File: src/rtl/sobel_edge_detect.sv
// Streaming 3x3 Sobel edge detector for one IMG_W x IMG_H frame per reset.
// Define SOBEL_BINARY_EN for a thresholded 0/255 output instead of magnitude.
module sobel_edge_detect #(
  parameter int IMG_W     = 32,
  parameter int IMG_H     = 32,
  parameter int THRESHOLD = 128
) (
  input  logic       clk,
  input  logic       rst,
  input  logic [7:0] pix_data,
  output logic       busy,
  output logic       valid,
  output logic [7:0] edge_out
);

  localparam int CW = $clog2(IMG_W);
  localparam int RW = $clog2(IMG_H);

  localparam logic [1:0] S_LOAD2 = 2'd0;
  localparam logic [1:0] S_CALC  = 2'd1;
  localparam logic [1:0] S_LOAD  = 2'd2;
  localparam logic [1:0] S_DONE  = 2'd3;

`ifdef SOBEL_BINARY_EN
  localparam bit BIN = 1'b1;
`else
  localparam bit BIN = 1'b0;
`endif

  localparam logic [CW+1:0] N_ROW  = (CW+2)'(IMG_W);
  localparam logic [CW+1:0] N_ROW2 = (CW+2)'(2 * IMG_W);
  localparam logic [11:0]   THR    = 12'(THRESHOLD);

  logic [1:0]    state;
  logic [CW+1:0] rq;
  logic          pend;
  logic [CW-1:0] wr_col;
  logic [1:0]    wr_buf;
  logic [CW-1:0] ccol;
  logic [RW-1:0] crow;
  logic [1:0]    mid_buf;
  logic [7:0]    line [3][IMG_W];

  logic          req;
  logic          last_wr;

  function automatic logic [1:0] nxt3(input logic [1:0] b);
    return (b == 2'd2) ? 2'd0 : b + 2'd1;
  endfunction

  always_comb begin
    busy = 1'b1;
    if (state == S_LOAD2)
      busy = (rq == N_ROW2);
    else if (state == S_LOAD)
      busy = (rq == N_ROW);
  end

  assign req = ~busy;
  // busy rises with the last request, so pend here marks the final pixel
  assign last_wr = pend && busy;

  always_ff @(posedge clk) begin
    if (pend)
      line[wr_buf][wr_col] <= pix_data;
  end

  always_ff @(posedge clk or posedge rst) begin
    if (rst) begin
      state   <= S_LOAD2;
      rq      <= '0;
      pend    <= 1'b0;
      wr_col  <= '0;
      wr_buf  <= 2'd0;
      ccol    <= '0;
      crow    <= '0;
      mid_buf <= 2'd0;
    end else begin
      pend <= req;
      if (req)
        rq <= rq + 1'b1;
      if (pend) begin
        if (wr_col == CW'(IMG_W - 1)) begin
          wr_col <= '0;
          wr_buf <= nxt3(wr_buf);
        end else begin
          wr_col <= wr_col + 1'b1;
        end
      end
      unique case (state)
        S_LOAD2, S_LOAD: begin
          if (last_wr)
            state <= S_CALC;
        end
        S_CALC: begin
          if (ccol == CW'(IMG_W - 1)) begin
            ccol    <= '0;
            crow    <= crow + 1'b1;
            mid_buf <= nxt3(mid_buf);
            if (crow == RW'(IMG_H - 1)) begin
              state <= S_DONE;
            end else if (crow == RW'(IMG_H - 2)) begin
              state <= S_CALC;
            end else begin
              state <= S_LOAD;
              rq    <= '0;
            end
          end else begin
            ccol <= ccol + 1'b1;
          end
        end
        default: state <= S_DONE;
      endcase
    end
  end

  logic [1:0]    rb [3];
  logic          re [3];
  logic [CW-1:0] ci [3];
  logic          ce [3];
  logic [7:0]    w  [3][3];

  always_comb begin
    rb[0] = (mid_buf == 2'd0) ? 2'd2 : mid_buf - 2'd1;
    rb[1] = mid_buf;
    rb[2] = nxt3(mid_buf);
    re[0] = (crow != '0);
    re[1] = 1'b1;
    re[2] = (crow != RW'(IMG_H - 1));
    ci[0] = ccol - 1'b1;
    ci[1] = ccol;
    ci[2] = ccol + 1'b1;
    ce[0] = (ccol != '0);
    ce[1] = 1'b1;
    ce[2] = (ccol != CW'(IMG_W - 1));
    for (int i = 0; i < 3; i++)
      for (int j = 0; j < 3; j++)
        w[i][j] = (re[i] && ce[j]) ? line[rb[i]][ci[j]] : 8'd0;
  end

  logic [9:0]         sl, sr, st, sb;
  logic signed [10:0] gx, gy;
  logic [10:0]        ax, ay;
  logic [11:0]        mag;
  logic [7:0]         res;

  always_comb begin
    sl  = {2'b0, w[0][0]} + {1'b0, w[1][0], 1'b0} + {2'b0, w[2][0]};
    sr  = {2'b0, w[0][2]} + {1'b0, w[1][2], 1'b0} + {2'b0, w[2][2]};
    st  = {2'b0, w[0][0]} + {1'b0, w[0][1], 1'b0} + {2'b0, w[0][2]};
    sb  = {2'b0, w[2][0]} + {1'b0, w[2][1], 1'b0} + {2'b0, w[2][2]};
    gx  = $signed({1'b0, sr}) - $signed({1'b0, sl});
    gy  = $signed({1'b0, sb}) - $signed({1'b0, st});
    ax  = gx[10] ? 11'(-gx) : 11'(gx);
    ay  = gy[10] ? 11'(-gy) : 11'(gy);
    mag = {1'b0, ax} + {1'b0, ay};
    if (BIN)
      res = (mag >= THR) ? 8'hFF : 8'h00;
    else
      res = (|mag[11:8]) ? 8'hFF : mag[7:0];
  end

  always_ff @(posedge clk or posedge rst) begin
    if (rst) begin
      valid    <= 1'b0;
      edge_out <= 8'd0;
    end else begin
      valid    <= (state == S_CALC);
      edge_out <= (state == S_CALC) ? res : 8'd0;
    end
  end

endmodule

File: config.mk
export PLATFORM = ihp-sg13g2
export DESIGN_NAME = sobel_edge_detect
export DESIGN_NICKNAME = d
export VERILOG_FILES = /design/src/rtl/sobel_edge_detect.sv
export SDC_FILE = /design/constraint.sdc
export NUM_CORES = 2
export LEC_CHECK = 0
export BUFFER_PORTS_ARGS = -buffer_cell sg13g2_buf_2
export CORE_MARGIN = 20
export CORE_UTILIZATION = 27
export CTS_CLUSTER_SIZE = 6
export DETAILED_ROUTE_END_ITERATION = 10
export GPL_ROUTABILITY_DRIVEN = 0
export HOLD_SLACK_MARGIN = 0.02
export PLACE_DENSITY = 0.41
export SETUP_SLACK_MARGIN = 0.4
export SYNTH_ARGS = -nofsm -noshare
export SYNTH_HDL_FRONTEND = slang
export SYNTH_SLANG_ARGS = --single-unit
File: constraint.sdc
create_clock -name clk -period 13.4 [get_ports clk]
set_clock_uncertainty 0.05 [all_clocks]
set_input_delay 0.67 -clock clk [delete_from_list [all_inputs] [get_ports clk]]
set_output_delay 0.67 -clock clk [all_outputs]
set_load 0.01 [all_outputs]
File: ihp-sg13g2_excerpts/config.mk
# Some lines of ihp-sg13g2/config.mk
# A value set with ?= is a default, which the design's own settings replace.
export DONT_USE_CELLS += \
sg13g2_lgcp_1 \
sg13g2_sighold \
sg13g2_slgcp_1 \
sg13g2_dfrbp_2
export IO_PLACER_V ?= Metal2
export IO_PLACER_H ?= Metal3
export MIN_ROUTING_LAYER    ?= Metal2
export MAX_ROUTING_LAYER    ?= Metal5
File: ihp-sg13g2_excerpts/tech.lef
# Some lines of ihp-sg13g2/lef/sg13g2_tech.lef
LAYER Metal1
  TYPE ROUTING ;
  DIRECTION HORIZONTAL ;
  PITCH 0.42 ;
  WIDTH 0.16 ;
END Metal1
LAYER Metal2
  TYPE ROUTING ;
  DIRECTION VERTICAL ;
  PITCH 0.48 ;
  WIDTH 0.20 ;
END Metal2
LAYER Metal3
  TYPE ROUTING ;
  DIRECTION HORIZONTAL ;
  PITCH 0.42 ;
  WIDTH 0.20 ;
END Metal3
LAYER Metal4
  TYPE ROUTING ;
  DIRECTION VERTICAL ;
  PITCH 0.48 ;
  WIDTH 0.20 ;
END Metal4
LAYER Metal5
  TYPE ROUTING ;
  DIRECTION HORIZONTAL ;
  PITCH 0.42 ;
  WIDTH 0.20 ;
END Metal5
# Some lines of ihp-sg13g2/lef/sg13g2_stdcell.lef
SITE CoreSite
  CLASS CORE ;
  SIZE 0.48 BY 3.78 ;
END CoreSite
File: ihp-sg13g2_excerpts/setRC.tcl
# Some lines of ihp-sg13g2/setRC.tcl
# Resistance in kohm and capacitance in pF, per um of wire. Final timing uses extracted values instead.
set_layer_rc -layer Metal2 -resistance 2.53519E-03 -capacitance 1.69121E-04
set_layer_rc -layer Metal3 -resistance 1.54329E-03 -capacitance 1.82832E-04
set_layer_rc -layer Metal4 -resistance 6.31424E-04 -capacitance 1.66454E-04
set_layer_rc -layer Metal5 -resistance 6.84051E-04 -capacitance 8.57431E-05
set_wire_rc -signal -resistance 2.07259E-03 -capacitance 1.73072E-04
set_wire_rc -clock -resistance 2.48603E-03 -capacitance 1.44812E-04
File: ihp-sg13g2_excerpts/cells.lib
/* An excerpt, not the whole library; the values are those that the flow read. It holds, for a
   selection of cell families, the type with the most instances after synthesis. Some cells of the
   worst setup path after synthesis are included. Delay tables are given for some arcs of that path,
   cut to the rows and columns near its slews and loads. Where several tables fit an arc's edges,
   the slowest sets its delay; tables that set no delay on this path are left out. Further tables
   are examples, with their first few index points only. Other cells, attributes and tables are
   omitted. */
/* ihp-sg13g2/lib/sg13g2_stdcell_typ_1p20V_25C.lib */
library (sg13g2_stdcell_typ_1p20V_25C) {
  delay_model : table_lookup;
  capacitive_load_unit (1,pf);
  leakage_power_unit : "1pW";
  time_unit : "1ns";
  voltage_unit : "1V";
  input_threshold_pct_fall : 50;
  input_threshold_pct_rise : 50;
  nom_temperature : 25;
  nom_voltage : 1.2;
  output_threshold_pct_fall : 50;
  output_threshold_pct_rise : 50;
  slew_lower_threshold_pct_fall : 20;
  slew_lower_threshold_pct_rise : 20;
  slew_upper_threshold_pct_fall : 80;
  slew_upper_threshold_pct_rise : 80;
  operating_conditions (sg13g2_stdcell_typ_1p20V_25C) {
    process : 1;
    temperature : 25;
    voltage : 1.2;
  }
  power_lut_template (POWER_7x7ds1) {
    variable_1 : input_transition_time;
    variable_2 : total_output_net_capacitance;
  }
  lu_table_template (TIMING_DELAY_7x7ds1) {
    variable_1 : input_net_transition;
    variable_2 : total_output_net_capacitance;
  }
  power_lut_template (passive_POWER_7x1ds1) {
    variable_1 : input_transition_time;
  }
  cell (sg13g2_a21o_1) {
    area : 12.7008;
    pin (X) {
      direction : "output";
      function : "((A1*A2)+B1)";
      max_capacitance : 0.3;
      timing () {
        related_pin : "A1";
        timing_sense : positive_unate;
        timing_type : combinational;
        when : "!B1";
        cell_fall (TIMING_DELAY_7x7ds1) {
          index_1 ("0.0186, 0.0966");
          index_2 ("0.001, 0.0234");
          values ( \
            "0.0920313, 0.15567", \
            "0.121914, 0.18623" \
          );
        }
      }
    }
    pin (A1) {
      direction : "input";
      capacitance : 0.00271758;
    }
    pin (A2) {
      direction : "input";
      capacitance : 0.00280734;
    }
    pin (B1) {
      direction : "input";
      capacitance : 0.00263163;
    }
  }
  cell (sg13g2_buf_1) {
    area : 7.2576;
    cell_leakage_power : 110.317;
    pin (X) {
      direction : "output";
      function : "A";
      max_capacitance : 0.3;
    }
    pin (A) {
      direction : "input";
      capacitance : 0.00226339;
    }
  }
  cell (sg13g2_buf_8) {
    area : 23.5872;
    pin (X) {
      direction : "output";
      function : "A";
      max_capacitance : 2.4;
      timing () {
        related_pin : "A";
        timing_sense : positive_unate;
        timing_type : combinational;
        cell_rise (TIMING_DELAY_7x7ds1) {
          index_1 ("0.0966, 0.174, 0.3294");
          index_2 ("0.001, 0.1872, 0.312");
          values ( \
            "0.0936785, 0.167695, 0.211413", \
            "0.118276, 0.194256, 0.23788", \
            "0.153844, 0.234287, 0.277558" \
          );
        }
      }
    }
    pin (A) {
      direction : "input";
      capacitance : 0.00856578;
    }
  }
  cell (sg13g2_dfrbpq_1) {
    area : 48.9888;
    cell_leakage_power : 510.516;
    pin (Q) {
      direction : "output";
      function : "IQ";
      max_capacitance : 0.3;
    }
    pin (CLK) {
      direction : "input";
      capacitance : 0.00276968;
      internal_power () {
        rise_power (passive_POWER_7x1ds1) {
          index_1 ("0.0186, 0.0966");
          values ( \
            "0.0110468, 0.0106605" \
          );
        }
      }
    }
    pin (D) {
      direction : "input";
      capacitance : 0.00141962;
    }
    pin (RESET_B) {
      direction : "input";
      capacitance : 0.00508666;
    }
    ff (IQ,IQN) {
      clear : "RESET_B'";
      clocked_on : "CLK";
      next_state : "D";
    }
  }
  cell (sg13g2_mux2_1) {
    area : 18.144;
    cell_leakage_power : 246.339;
    pin (X) {
      direction : "output";
      function : "(!S*A0)+(S*A1)";
      max_capacitance : 0.3;
      internal_power () {
        related_pin : "S";
        rise_power (POWER_7x7ds1) {
          index_1 ("0.0186, 0.0966, 0.174");
          index_2 ("0.001, 0.0234");
          values ( \
            "0.00907677, 0.00945737", \
            "0.00898543, 0.00934673", \
            "0.00895423, 0.00924473" \
          );
        }
      }
    }
    pin (A0) {
      direction : "input";
      capacitance : 0.00278055;
    }
    pin (A1) {
      direction : "input";
      capacitance : 0.00288461;
    }
    pin (S) {
      direction : "input";
      capacitance : 0.00505031;
    }
  }
  cell (sg13g2_nand2_2) {
    area : 10.8864;
    pin (Y) {
      direction : "output";
      function : "!(A*B)";
      max_capacitance : 0.6;
      timing () {
        related_pin : "B";
        timing_sense : negative_unate;
        timing_type : combinational;
        cell_rise (TIMING_DELAY_7x7ds1) {
          index_1 ("0.0186, 0.0966");
          index_2 ("0.001, 0.0468");
          values ( \
            "0.0246127, 0.0903247", \
            "0.0487727, 0.133504" \
          );
        }
      }
    }
    pin (A) {
      direction : "input";
      capacitance : 0.00559162;
    }
    pin (B) {
      direction : "input";
      capacitance : 0.00571313;
    }
  }
  cell (sg13g2_o21ai_1) {
    area : 9.072;
    cell_leakage_power : 126.64;
    pin (Y) {
      direction : "output";
      function : "!((A1+A2)*B1)";
      max_capacitance : 0.3;
    }
    pin (A1) {
      direction : "input";
      capacitance : 0.00337155;
    }
    pin (A2) {
      direction : "input";
      capacitance : 0.0033406;
    }
    pin (B1) {
      direction : "input";
      capacitance : 0.00320963;
    }
  }
  cell (sg13g2_xnor2_1) {
    area : 14.5152;
    pin (Y) {
      direction : "output";
      function : "!(A^B)";
      max_capacitance : 0.3;
      timing () {
        related_pin : "A";
        timing_sense : non_unate;
        timing_type : combinational;
        cell_rise (TIMING_DELAY_7x7ds1) {
          index_1 ("0.174, 0.3294");
          index_2 ("0.001, 0.0234, 0.039");
          values ( \
            "0.0990472, 0.246367, 0.337443", \
            "0.12188, 0.295512, 0.392438" \
          );
        }
      }
    }
    pin (A) {
      direction : "input";
      capacitance : 0.00562179;
    }
    pin (B) {
      direction : "input";
      capacitance : 0.00508831;
    }
  }
}
Cells and area after synthesis, for the excerpt's cell types
Instances and area: mux2_1 (number 2140, area of all instances 38828.2 um^2); buf_1 (number 1107, area of all instances 8034.2 um^2); dfrbpq_1 (number 806, area of all instances 39485.0 um^2); o21ai_1 (number 668, area of all instances 6060.1 um^2); buf_8 (number 326, area of all instances 7689.4 um^2); xnor2_1 (number 138, area of all instances 2003.1 um^2); a21o_1 (number 127, area of all instances 1613.0 um^2); nand2_2 (number 13, area of all instances 141.5 um^2); other types (35) (number 4243, area of all instances 50542.4 um^2); total (number 9568, area of all instances 154396.8 um^2).

Slew, load and delay along the worst setup path after synthesis
Ideal clock, no wire load.

Kind: flip-flop to flip-flop. Clock arrival at the launching flip-flop: 0.0000 ns.

Arc by arc: dfrbpq_1 (arc CLK to Q, edges rise to rise, slew at the input 0.0000 ns, load capacitance 0.0173 pF, arc delay 0.1948 ns, output arrival 0.1948 ns); buf_16 (arc A to X, edges rise to rise, slew at the input 0.0798 ns, load capacitance 0.0810 pF, arc delay 0.1016 ns, output arrival 0.2964 ns); buf_16 (arc A to X, edges rise to rise, slew at the input 0.0364 ns, load capacitance 0.0955 pF, arc delay 0.0833 ns, output arrival 0.3798 ns); buf_16 (arc A to X, edges rise to rise, slew at the input 0.0381 ns, load capacitance 0.0592 pF, arc delay 0.0770 ns, output arrival 0.4567 ns); buf_4 (arc A to X, edges rise to rise, slew at the input 0.0294 ns, load capacitance 0.0493 pF, arc delay 0.1162 ns, output arrival 0.5729 ns); mux2_1 (arc S to X, edges rise to fall, slew at the input 0.0652 ns, load capacitance 0.0056 pF, arc delay 0.1723 ns, output arrival 0.7452 ns); mux4_1 (arc A3 to X, edges fall to fall, slew at the input 0.0435 ns, load capacitance 0.0058 pF, arc delay 0.1987 ns, output arrival 0.9439 ns); nor2_1 (arc B to Y, edges fall to rise, slew at the input 0.0470 ns, load capacitance 0.0031 pF, arc delay 0.0566 ns, output arrival 1.0005 ns); nand3_1 (arc C to Y, edges rise to fall, slew at the input 0.0498 ns, load capacitance 0.0025 pF, arc delay 0.0764 ns, output arrival 1.0769 ns); and4_1 (arc B to X, edges fall to fall, slew at the input 0.0669 ns, load capacitance 0.0024 pF, arc delay 0.0959 ns, output arrival 1.1728 ns); or4_1 (arc C to X, edges fall to fall, slew at the input 0.0236 ns, load capacitance 0.0054 pF, arc delay 0.1848 ns, output arrival 1.3576 ns); a21o_1 (arc B1 to X, edges fall to fall, slew at the input 0.0497 ns, load capacitance 0.0022 pF, arc delay 0.1066 ns, output arrival 1.4643 ns); (+15 left out); buf_8 (arc A to X, edges rise to rise, slew at the input 0.1774 ns, load capacitance 0.0313 pF, arc delay 0.1314 ns, output arrival 3.1591 ns); nand2_2 (arc A to Y, edges rise to fall, slew at the input 0.0362 ns, load capacitance 0.0029 pF, arc delay 0.0369 ns, output arrival 3.1960 ns); a221oi_1 (arc B1 to Y, edges fall to rise, slew at the input 0.0252 ns, load capacitance 0.0108 pF, arc delay 0.1852 ns, output arrival 3.3812 ns); xnor2_1 (arc A to Y, edges rise to rise, slew at the input 0.2019 ns, load capacitance 0.0091 pF, arc delay 0.1583 ns, output arrival 3.5395 ns); o21ai_1 (arc A1 to Y, edges rise to fall, slew at the input 0.1212 ns, load capacitance 0.0083 pF, arc delay 0.1136 ns, output arrival 3.6531 ns); a21o_1 (arc A1 to X, edges fall to fall, slew at the input 0.0773 ns, load capacitance 0.0036 pF, arc delay 0.1218 ns, output arrival 3.7749 ns); buf_4 (arc A to X, edges fall to fall, slew at the input 0.0296 ns, load capacitance 0.0165 pF, arc delay 0.0785 ns, output arrival 3.8534 ns); nand2_2 (arc B to Y, edges fall to rise, slew at the input 0.0280 ns, load capacitance 0.0033 pF, arc delay 0.0310 ns, output arrival 3.8844 ns); o21ai_1 (arc B1 to Y, edges rise to fall, slew at the input 0.0370 ns, load capacitance 0.0029 pF, arc delay 0.0440 ns, output arrival 3.9284 ns); a221oi_1 (arc B1 to Y, edges fall to rise, slew at the input 0.0444 ns, load capacitance 0.0087 pF, arc delay 0.1737 ns, output arrival 4.1021 ns); buf_8 (arc A to X, edges rise to rise, slew at the input 0.1773 ns, load capacitance 0.0375 pF, arc delay 0.1340 ns, output arrival 4.2360 ns); a21oi_2 (arc A1 to Y, edges rise to fall, slew at the input 0.0390 ns, load capacitance 0.0014 pF, arc delay 0.0443 ns, output arrival 4.2803 ns).

Arrival: 4.2803 ns. Data required time: 13.2276 ns. Setup slack: 8.9473 ns.

==> results.toml <==
[critical_path]
slowest_stage = "nand4_1"
end_kind = "flop"
arrival_ps = 9310
cpPeakStageDelay_ps = 690
crit_type = "reg2reg"
required_ps = 13620
crit_top_cell = "buf_1"
start_kind = "flop"
crit_fanout = 8

[pwr]
p_leak_nw = 26600
p_per_area_nw_per_um2 = 45.4
peakVddDrop_v = 0.00148

[clock_tree]
clk_pin_slew_ps = 40
cts_buffers = 176
cts_hold_buf = 0
ctsResizeCount = 0
clk_latency_ps = 450
clockBufferDepth = 4
cts_tree = "done"
htreeDepth = 5
cts_root_buf = "buf_16"
clock_sinks = 806
post-cts-setup-buffers = 0

[global_route]
grt_pass1_vias = 74900
global_route.usage.total_pct = 12.5
globalRouteOverflowTotal = 0
grt_max_degree = 9
grt_pass1_wl_um = 826000
antenna_found_initial = 7

[floorplan]
start_util_pct = 27.2
die_w_um = 796
ios = 20
die_h_um = 796
dieArea_sq_um = 634000
num_tap_cells = 0
core_area_sq_um = 569000
rows = 199

[timing]
finalSetupViolCount = 0
worst_pin_slew_ps = 2120
fin_ws_ps = 4320
fmax_mhz = 110
drv_slew = 0
relSlewSlack_pct = 15.4
fin_setup_tns_ps = 0
drv_fanout = 0
grt_setup_unrepaired = "false"
finalCriticalPeriod_ps = 9080
min_period_over_period_pct = 67.8
final_hold_viol_count = 0

[min_path]
min_path_type = "reg2reg"

[logic_synthesis]
ys_ff_latch = 806
synth_compound_area_share_pct = 10.5
synth_xor_area_share_pct = 1.72
postSynthAreaPerCell_sq_um = 16.1
synthDominantCellAreaShare_pct = 25.6
synth_warnings = 1
yosys-top-cells-area = "dfrbpq_1 (26%), mux2_1 (25%), mux4_1 (7.0%)"
synth_cell_types = 43
syn_inst = 9568
ys_seq_area_share_pct = 25.6
synthMuxAreaShare_pct = 32.1
yosysTopAreaCell = "dfrbpq_1"
syn_area_sq_um = 154000
synth_comb_area_leader = "multiplexers"
yosys.area_share.simple_pct = 15.3

[final_layout]
areaGrowthSynthToFinish_pct = -0.235
fin_cells = 9726
diodes = 0
drive_above_1_share_pct = 3.08
nets = 9715

[route]
drc = 0
drt_wl_total_um = 642000
wl_metal4_um = 77600
drtAntennaViolNets = 0
drt_iter0_markers = 9747
via_per_inst = 8.15
vias = 79300
wl_per_cell_um = 66.0
drt_pre_antenna_iters = 6
wl_metal3_um = 283000
wl_metal2_um = 262000

[placed_design]
dp_cells = 9527
pre_cts_ws_ps = 4820
portBuffers = 19
hpwl_um = 538000

[run_status]
status = "completed"

[flow_run]
maxCapViolations = 0
## layout by cell type (no fill, tap or decap), types with 174 or more instances in the layout
master,synthesis,final
a21oi_1,327,327
a221oi_1,220,220
a22oi_1,180,180
and2_1,215,215
buf_1,1107,1004
buf_16,54,197
dfrbpq_1,806,806
mux2_1,2140,2140
mux4_1,282,282
nand2_1,510,510
nand2b_1,316,316
nand3_1,274,274
nor2_1,573,573
nor3_1,174,174
o21ai_1,668,668
tiehi,1,768
## through the flow
| step | total power, mW | utilization [%] | area, sq um | hold slack (ps) |
|---|---|---|---|---|
| finish | 6.99 | 27.1 | 154000 | 249 |
| global route | 7.13 | 27.1 | 154000 | 255 |
| CTS | 6.96 | 27.1 | 154000 | 241 |
| detailed placement | 3.85 | 25.5 | 145000 | 239 |
| global placement | 3.84 | 25.5 | 145000 | 233 |
| floorplan | 3.70 | - | 160000 | 223 |
## critical path, delay by kind of cell (launching register included)
family / cells / cell delay (ps)
compound gates: 10 / 2930
xor+xnor: 1 / 570
buf+inv: 7 / 2420
flops: 1 / 280
mux: 2 / 340
simple gates: 12 / 2260
## registers in the layout, indices dropped and copies added (netlist names)
signal,cells
valid,1
rq,7
wr_buf,2
edge_out,8
wr_col,5
ccol,5
crow,5
mid_buf,2
line,768
state,2
pend,1
## worst paths after layout
path                            cells past startpoint  slack [ps]  startpoint     endpoint
worst max-delay path                               32        4320     ccol[2]  edge_out[3]
worst min-delay path                                1         250     crow[4]      crow[4]
worst max register to register                     32        4320     ccol[2]  edge_out[3]
worst min register to register                      1         250     crow[4]      crow[4]
max in group asynchronous                           4       11960         rst    wr_col[2]
min in group asynchronous                           3         680         rst      crow[3]
## report_power, final
part / total, mW / internal, mW / switching (mW)
logic: 0.491 / 0.194 / 0.296
clock network: 3.15 / 2.14 / 0.991
registers: 3.34 / 3.27 / 0.0721
total: 6.99 / 5.60 / 1.36
## synthesized netlist by cell type (all sizes together)
cell type / count
nand4: 99
nand2b: 316
nand3b: 41
a22oi: 180
a21oi: 351
mux4: 282
o21ai: 668
tiehi: 1
or3: 55
buf: 1833
nand2: 523
and3: 41
inv: 103
xnor2: 138
nor3: 179
dfrbpq: 806
and4: 21
nand3: 274
a221oi: 220
nor2b: 57
nor2: 589
mux2: 2142
xor2: 45
or2: 135
and2: 215
or4: 21
a21o: 128
nor4: 105
## layout make-up
| type | instances | area, sq um |
|---|---|---|
| Fill cell | 38600 | 415000 |
| Multi-Input combinational cell | 6825 | 92000 |
| Sequential cell | 806 | 39500 |
| Clock buffer | 197 | 8940 |
| Timing Repair Buffer | 1025 | 7480 |
| Tie cell | 768 | 5570 |
| Inverter | 103 | 581 |
| Clock inverter | 2 | 14.5 |
## routing by layer
metal	track usage [%]	part of all wire (%)	vias up
Metal1	-	-	33900
Metal3	20.3	44	6112
Metal4	2.93	12	772
Metal2	26.3	41	38500
Metal5	1.13	3.1	-
## cell families (layout without fill, tap and decap cells)
group,after synthesis,count (layout)
buffers and inverters,1936,1327
xor gates and xnor gates,183,183
muxes,2424,2424
AOI/OAI and AO/OA,1547,1547
DFF,806,806
other,1,768
and+or+nand+nor,2671,2671
Power figures use the tool's default switching activity.
